[src/rtl/uart_tx_fifo.sv]
// uart_tx_fifo: small byte FIFO in front of a UART transmitter, LSB first, line idle high.
// Default build sends 8N1 frames; define UART_TX_PARITY_EN to insert an even-parity bit (8E1).
module uart_tx_fifo #(
    parameter int unsigned CLKS_PER_BIT = 435,
    parameter int unsigned FIFO_DEPTH   = 4
) (
    input  logic                          clk,
    input  logic                          reset,
    input  logic [7:0]                    in_data,
    input  logic                          in_valid,
    output logic                          in_ready,
    output logic                          uart_out,
    output logic                          busy,
    output logic [$clog2(FIFO_DEPTH):0]   count
);

    localparam int unsigned AW = $clog2(FIFO_DEPTH);
    localparam int unsigned PW = AW + 1;
    localparam int unsigned CW = (CLKS_PER_BIT > 1) ? $clog2(CLKS_PER_BIT) : 1;

    typedef enum logic [2:0] {
        S_IDLE   = 3'd0,
        S_START  = 3'd1,
        S_DATA   = 3'd2,
        S_STOP   = 3'd3,
        S_PARITY = 3'd4
    } state_t;

    state_t          state;
    logic [7:0]      mem [FIFO_DEPTH];
    logic [PW-1:0]   wr_ptr;
    logic [PW-1:0]   rd_ptr;
    logic [CW-1:0]   baud_cnt;
    logic [CW-1:0]   next_baud;
    logic [2:0]      bit_idx;
    logic [7:0]      shreg;
    logic            empty;
    logic            full;
    logic            push;
    logic            pop;
    logic            bit_end;

    // Pointers carry one extra wrap bit so full and empty are distinguishable.
    assign empty     = (wr_ptr == rd_ptr);
    assign full      = (wr_ptr[AW] != rd_ptr[AW]) && (wr_ptr[AW-1:0] == rd_ptr[AW-1:0]);
    assign in_ready  = ~full;
    assign count     = wr_ptr - rd_ptr;
    assign push      = in_valid && !full;
    assign bit_end   = (baud_cnt == CW'(CLKS_PER_BIT - 1));
    assign next_baud = bit_end ? '0 : baud_cnt + CW'(1);

    // A byte leaves the FIFO when idle, or at the very end of a stop bit for a gapless next frame.
    assign pop = !empty && ((state == S_IDLE) || ((state == S_STOP) && bit_end));

    always_ff @(posedge clk) begin
        if (push) begin
            mem[wr_ptr[AW-1:0]] <= in_data;
        end
    end

    // uart_out and busy are driven from the current state, so both lag the state by one clock.
    always_ff @(posedge clk or posedge reset) begin
        if (reset) begin
            state    <= S_IDLE;
            baud_cnt <= '0;
            bit_idx  <= '0;
            shreg    <= '0;
            wr_ptr   <= '0;
            rd_ptr   <= '0;
            uart_out <= 1'b1;
            busy     <= 1'b0;
        end else begin
            busy <= (state != S_IDLE) || !empty;
            if (push) begin
                wr_ptr <= wr_ptr + PW'(1);
            end
            if (pop) begin
                rd_ptr <= rd_ptr + PW'(1);
                shreg  <= mem[rd_ptr[AW-1:0]];
            end
            case (state)
                S_IDLE: begin
                    uart_out <= 1'b1;
                    baud_cnt <= '0;
                    bit_idx  <= '0;
                    if (!empty) begin
                        state <= S_START;
                    end
                end
                S_START: begin
                    uart_out <= 1'b0;
                    baud_cnt <= next_baud;
                    if (bit_end) begin
                        state <= S_DATA;
                    end
                end
                S_DATA: begin
                    uart_out <= shreg[bit_idx];
                    baud_cnt <= next_baud;
                    if (bit_end) begin
                        bit_idx <= bit_idx + 3'd1;
                        if (bit_idx == 3'd7) begin
`ifdef UART_TX_PARITY_EN
                            state <= S_PARITY;
`else
                            state <= S_STOP;
`endif
                        end
                    end
                end
`ifdef UART_TX_PARITY_EN
                S_PARITY: begin
                    uart_out <= ^shreg;
                    baud_cnt <= next_baud;
                    if (bit_end) begin
                        state <= S_STOP;
                    end
                end
`endif
                S_STOP: begin
                    uart_out <= 1'b1;
                    baud_cnt <= next_baud;
                    if (bit_end) begin
                        state <= empty ? S_IDLE : S_START;
                    end
                end
                default: begin
                    uart_out <= 1'b1;
                    state    <= S_IDLE;
                end
            endcase
        end
    end

endmodule

[config.mk]
export PLATFORM = ihp-sg13g2
export DESIGN_NAME = uart_tx_fifo
export DESIGN_NICKNAME = d
export VERILOG_FILES = /design/src/rtl/uart_tx_fifo.sv
export SDC_FILE = /design/constraint.sdc
export NUM_CORES = 1
export LEC_CHECK = 0
export BUFFER_PORTS_ARGS = -buffer_cell sg13g2_buf_2
export CORE_MARGIN = 22
export CORE_UTILIZATION = 25
export CTS_CLUSTER_SIZE = 7
export DETAILED_ROUTE_END_ITERATION = 16
export SLEW_MARGIN = 20
export SYNTH_ARGS = -nofsm -noshare
export SYNTH_HDL_FRONTEND = slang
export SYNTH_SLANG_ARGS = --single-unit
[constraint.sdc]
create_clock -name clk -period 1.5 [get_ports clk]
set_clock_uncertainty 0.2 [all_clocks]
set_input_delay 0.15 -clock clk [delete_from_list [all_inputs] [get_ports clk]]
set_output_delay 0.15 -clock clk [all_outputs]
set_load 0.01 [all_outputs]
**Yosys cells after proc, flatten, opt, wreduce, memory -nomap -nowiden**

Memories as Yosys holds them, arrays and structs flattened. A register that Yosys moved wholly into a read port is not among the register bits.
Cells that the tools add are included.
Widths: inputs -> output; s select.

- Flip-flop bits (word level): 23
- Bits in writable memories: 32
- Input bits: 11
- Memories: 1

Memory list:

| name | depth | bits a word | read ports | clocked after Yosys merged registers in | write ports | RTL line | text |
|---|---|---|---|---|---|---|---|
| mem | 4 | 8 | 1 | 1 | 1 | 30 | `logic [7:0] mem [FIFO_DEPTH];` |

- Add/subtract/negate cells: 5
- Order comparisons: 1
- Equality and inequality tests: 13
- Muxes and demuxes: 16
- Bitwise operators: 1
- Reductions and logical operators: 15

Operators by type and width:

| operator | count |
|---|---|
| $mux 3 | 6 |
| $pmux 9 s2 | 1 |
| $pmux 3 s4 | 1 |
| $ne 2x2->1 const B | 5 |
| $add 3x1->3 const B | 3 |
| $add 9x1->9 const B | 1 |
| $eq 9x9->1 const B | 1 |
| $mux 9 | 1 |
| $eq 3x2->1 const B | 2 |
| $pmux 3 s2 | 1 |
| $reduce_and 5->1 | 1 |
| $logic_and 1x1->1 | 4 |
| $lt 3x4->1 const B | 1 |
| $mux 1 | 4 |
| $reduce_bool 2->1 | 2 |
| $bmux 1 s3 | 1 |
| $eq 3x1->1 const B | 1 |
| $eq 3x3->1 | 1 |
| $eq 3x3->1 const B | 1 |
| $logic_not 3->1 | 1 |
| $reduce_bool 3->1 | 1 |
| $reduce_or 3->1 | 1 |
| $sub 3x3->3 | 1 |
| $eq 2x2->1 | 1 |
| other kinds (6) | 8 |

**Depth between registers and ports, before layout**

- Depth in word-level cells: 6
- Gate-level depth with buffers: 7

**Worst setup path before layout**

No wires, ideal clock.

- Kind: reg-to-reg
- Start point: register wr_ptr[1]
- End point: memory mem[1][0]
- Library setup time: 0.122 ns
- Arrival: 1.065 ns
- Required time: 1.178 ns
- Setup slack: 0.113 ns
- Stages on the path, launching flop included: 7
- Path buffers: 1
- Path through: dfrbpq_1 xnor2_1 nand3b_1 nand3_1 or2_1 buf_8 mux2_1

- Longest elaborated chain between the ends: 6

Ends and longest elaborated chain:

| item | RTL line | text |
|---|---|---|
| start, declared | 31 | `logic [PW-1:0] wr_ptr;` |
| start signal, assigned | 75 | `wr_ptr <= wr_ptr + PW'(1);` |
| $eq 2x2->1 | 45 | `assign full = (wr_ptr[AW] != rd_ptr[AW]) && (wr_ptr[AW-1:0] == rd_ptr[AW-1:0]);` |
| $logic_and 1x1->1 | 45 |  |
| $logic_not 1->1 | 48 | `assign push = in_valid && !full;` |
| $logic_and 1x1->1 | 48 |  |
| $mux 1 | 56 | `if (push) begin` |
| $mux 1 (not written as such) | 57 | `mem[wr_ptr[AW-1:0]] <= in_data;` |
| end, declared | 30 |  |

Several ways; a longest one is shown, not always the timed one.

**Worst setup path after layout**

- Start point: register rd_ptr[0]
- End point: output count[2]

- Longest elaborated chain between the ends: 1

Ends and longest elaborated chain:

| item | RTL line | text |
|---|---|---|
| start, declared | 32 | `logic [PW-1:0] rd_ptr;` |
| start signal, assigned | 78 | `rd_ptr <= rd_ptr + PW'(1);` |
| $sub 3x3->3 | 47 | `assign count = wr_ptr - rd_ptr;` |
| end, declared | 14 | `output logic [$clog2(FIFO_DEPTH):0] count` |

Every way passes these cells.

==> impl_metrics.py <==
metrics = {
    "outcome": {
        "status": "finished with violations",
        "failed_checks": "max-fanout violations",
    },
    "route": {
        "dr_wl_metal4_um": 99,
        "wirelength_metal2_mm": 4.48,
        "drc_errors": 0,
        "avgViaCountPerCell": 5.61,
        "dr.max_layer_used": "Metal4",
        "wl_mm": 7.79,
        "drtIter0Drc": 37,
        "vias": 1705,
        "ant_nets": 0,
        "dr.pass1.iters": 4,
        "wire_per_inst_um": 25.6,
        "metal3_length_mm": 3.21,
    },
    "floorplanning": {
        "fp.dieH_um": 188,
        "rows": 37,
        "io_pins": 17,
        "coreArea_um2": 20100,
        "fp.dieW_um": 188,
        "dieArea_um2": 35500,
        "initial_core_util_pct": 25.8,
        "taps": 0,
    },
    "timing": {
        "hold_viol": 0,
        "fmax_mhz": 704,
        "worst_pin_slew_ns": 0.349,
        "finalSetupViolations": 0,
        "rsz0062_at_grt": "false",
        "relSlewSlack_pct": 86.1,
        "worst_hold_slack_ns": 0.0868,
        "drv_fanout": 1,
        "tns_ns": 0,
        "layout_min_cycle_time_ns": 1.42,
        "maxSlewViolCount": 0,
        "post-route-period-util_pct": 94.7,
    },
    "clock_network": {
        "cts.sinks": 62,
        "htree_levels": 4,
        "cts_buffer_depth": 2,
        "cts_tree": "built",
        "cts-root-buf": "buf_8",
        "clock_latency_ns": 0.29,
        "clk_pin_slew_worst_paths_ns": 0.03,
        "cts_buffers": 17,
    },
    "setup_path": {
        "cp.depth": 6,
        "cp.arrival_ns": 1.07,
        "reg2reg_to": "mem[0][2]",
        "r2r_slack_ns": 0.09,
        "reg2regPathDepth": 6,
        "critPathLaunchType": "flip-flop",
        "path_cells": "buf_8 -> nor2b_2 -> nand2_1 -> a21oi_2 -> xnor2_1 -> buf_2",
        "crit_family": "simple AND/OR/NAND/NOR gates",
        "crit_type": "flip-flop to output port",
        "crit_slowest_cell": "dfrbpq_1",
        "cp_num_buf_inv": 2,
        "critPathMaxFanout": 5,
        "end_kind": "output port",
        "crit_required_ns": 1.15,
        "r2r_start": "rd_ptr[0]",
        "cpPeakStageDelay_ns": 0.20,
    },
    "yosys": {
        "yosys.area_share.simple_pct": 8.61,
        "synthDistinctLibCells": 25,
        "synth-seq-cells": 62,
        "synth-compound-area-share_pct": 2.75,
        "syn_area_um2": 5210,
        "ys_seq_area_share_pct": 58.3,
        "syn_inst": 214,
        "muxShareOfSynthArea_pct": 22.0,
        "yosys_warnings": 1,
        "synth_xor_area_share_pct": 5.30,
        "avgSynthCellArea_um2": 24.3,
        "synth_comb_area_leader": "multiplexers",
    },
    "final_layout": {
        "syn2layout_area_growth_pct": 26.8,
        "finalNonFillerCells": 304,
        "drive_above_1_share_pct": 14.8,
        "layout_commonest_cell": "dfrbpq_1",
        "layout_common_cells": "62 x dfrbpq_1, 42 x mux2_1, 32 x tiehi",
        "fillers": 1259,
        "diodes": 0,
        "layout.nets": 315,
        "final_cell_area_um2": 6600,
    },
    "global_routing": {
        "antenna_found_initial": 0,
        "grt_usage_pct": 3.24,
        "grt_pass1_wl_mm": 12.7,
        "grt_max_degree": 17,
        "globalRouteOverflowTotal": 0,
        "grt_pass1_vias": 1986,
    },
    "placed_design": {
        "place_area_um2": 5640,
        "dp.cells": 275,
        "gp_congestion": 0.475,
        "dp_hpwl_mm": 5.71,
        "numPortBuffers": 16,
    },
    "min_path": {
        "min_path_type": "input pin to async pin",
    },
    "power_and_ir_drop": {
        "power_density_nw_per_um2": 1040,
        "p_leak_nw": 897,
        "ir_drop_v": 0.00888,
    },
    "flow_run": {
        "cap_violations": 0,
    },
}
## worst max-delay path by stage
stage / endpoint / from
after floorplan: mem[1][0] / wr_ptr[1]
after global placement: shreg[0] / rd_ptr[0]
after detailed placement: shreg[2] / rd_ptr[0]
after CTS: count[2] / rd_ptr[0]
after global routing: mem[0][2] / rd_ptr[2]
final: count[2] / rd_ptr[0]
## worst reg2reg max path, stage by stage, from the launching register on
cell      delay (ns)
dfrbpq_1        0.20
xnor2_1         0.11
nand3b_1        0.21
nand2_1         0.11
or3_1           0.09
buf_2           0.17
mux2_1          0.20
## final cells by class
type | instances | area (um2) | area share [%]
Clock buffer | 17 | 749 | 11.3
Clock inverter | 2 | 10.9 | 0.165
Inverter | 6 | 32.7 | 0.495
Multi-Input combinational cell | 135 | 2020 | 30.7
Sequential cell | 62 | 3040 | 46.0
Tie cell | 32 | 232 | 3.52
Timing Repair Buffer | 50 | 515 | 7.80
## state kept, by name, indices dropped and copies added, names as in the netlist
| signal | flops |
|---|---|
| baud_cnt | 9 |
| bit_idx | 3 |
| busy | 1 |
| mem | 32 |
| rd_ptr | 3 |
| shreg | 8 |
| state | 2 |
| uart_out | 1 |
| wr_ptr | 3 |
## metrics by stage
| step | power, mW | setup WS, ns | util [%] |
|---|---|---|---|
| 5_1_grt | 7.12 | 0.00688 | 32.8 |
| 3_3_place_gp | 4.59 | 0.0203 | 28.0 |
| 3_5_place_dp | 4.64 | 0.0175 | 28.0 |
| 4_1_cts | 6.90 | 0.0142 | 32.7 |
| 6_report | 6.84 | 0.0791 | 32.8 |
| 2_1_floorplan | 4.28 | 0.113 | - |
## synthesized netlist by cell type, drive strengths merged
library cell  instances  share of area [%]
xnor2                13                3.6
buf                  10                2.3
nand2b                5               0.87
tiehi                 1               0.14
xor2                  6                1.7
nand2                10                1.4
or2                   1               0.17
inv                   6               0.63
or3                   1               0.24
nor2b                 2               0.35
nor2                 14                2.0
o21ai                 3               0.52
mux4                 10                7.3
nand3                 6                1.0
nand3b                1               0.24
nor4                  1               0.42
a21o                  7                1.7
mux2                 42                 15
nand4                 5                1.0
nor3                  5               0.87
dfrbpq               62                 58
a21oi                 3               0.52
## repair_timing
| item | in CTS | in global routing |
|---|---|---|
| cloned | 0 | 0 |
| hold endpoints to repair | 35 | 0 |
| setup endpoints to repair | 1 | 16 |
| hold buffers | 9 | 0 |
| setup buffers | 1 | 0 |
| resized for setup | 7 | 4 |
## power breakdown
part           total, mW  internal, mW  switching, mW
sequential          3.30          3.07          0.227
clock               2.18          1.60          0.587
combinational       1.35         0.828          0.525
## metal layers
metal	global-route usage, %	vias to the layer above
Metal4	0	0
Metal5	0	-
Metal1	-	964
Metal2	8.37	724
Metal3	4.97	17
## cell families after synthesis
group,count (synthesis)
muxes,52
and+or+nand+nor,51
DFF,62
AOI/OAI and AO/OA,13
other,1
xor gates and xnor gates,19
buffers and inverters,16
Power figures use the tool's default switching activity.
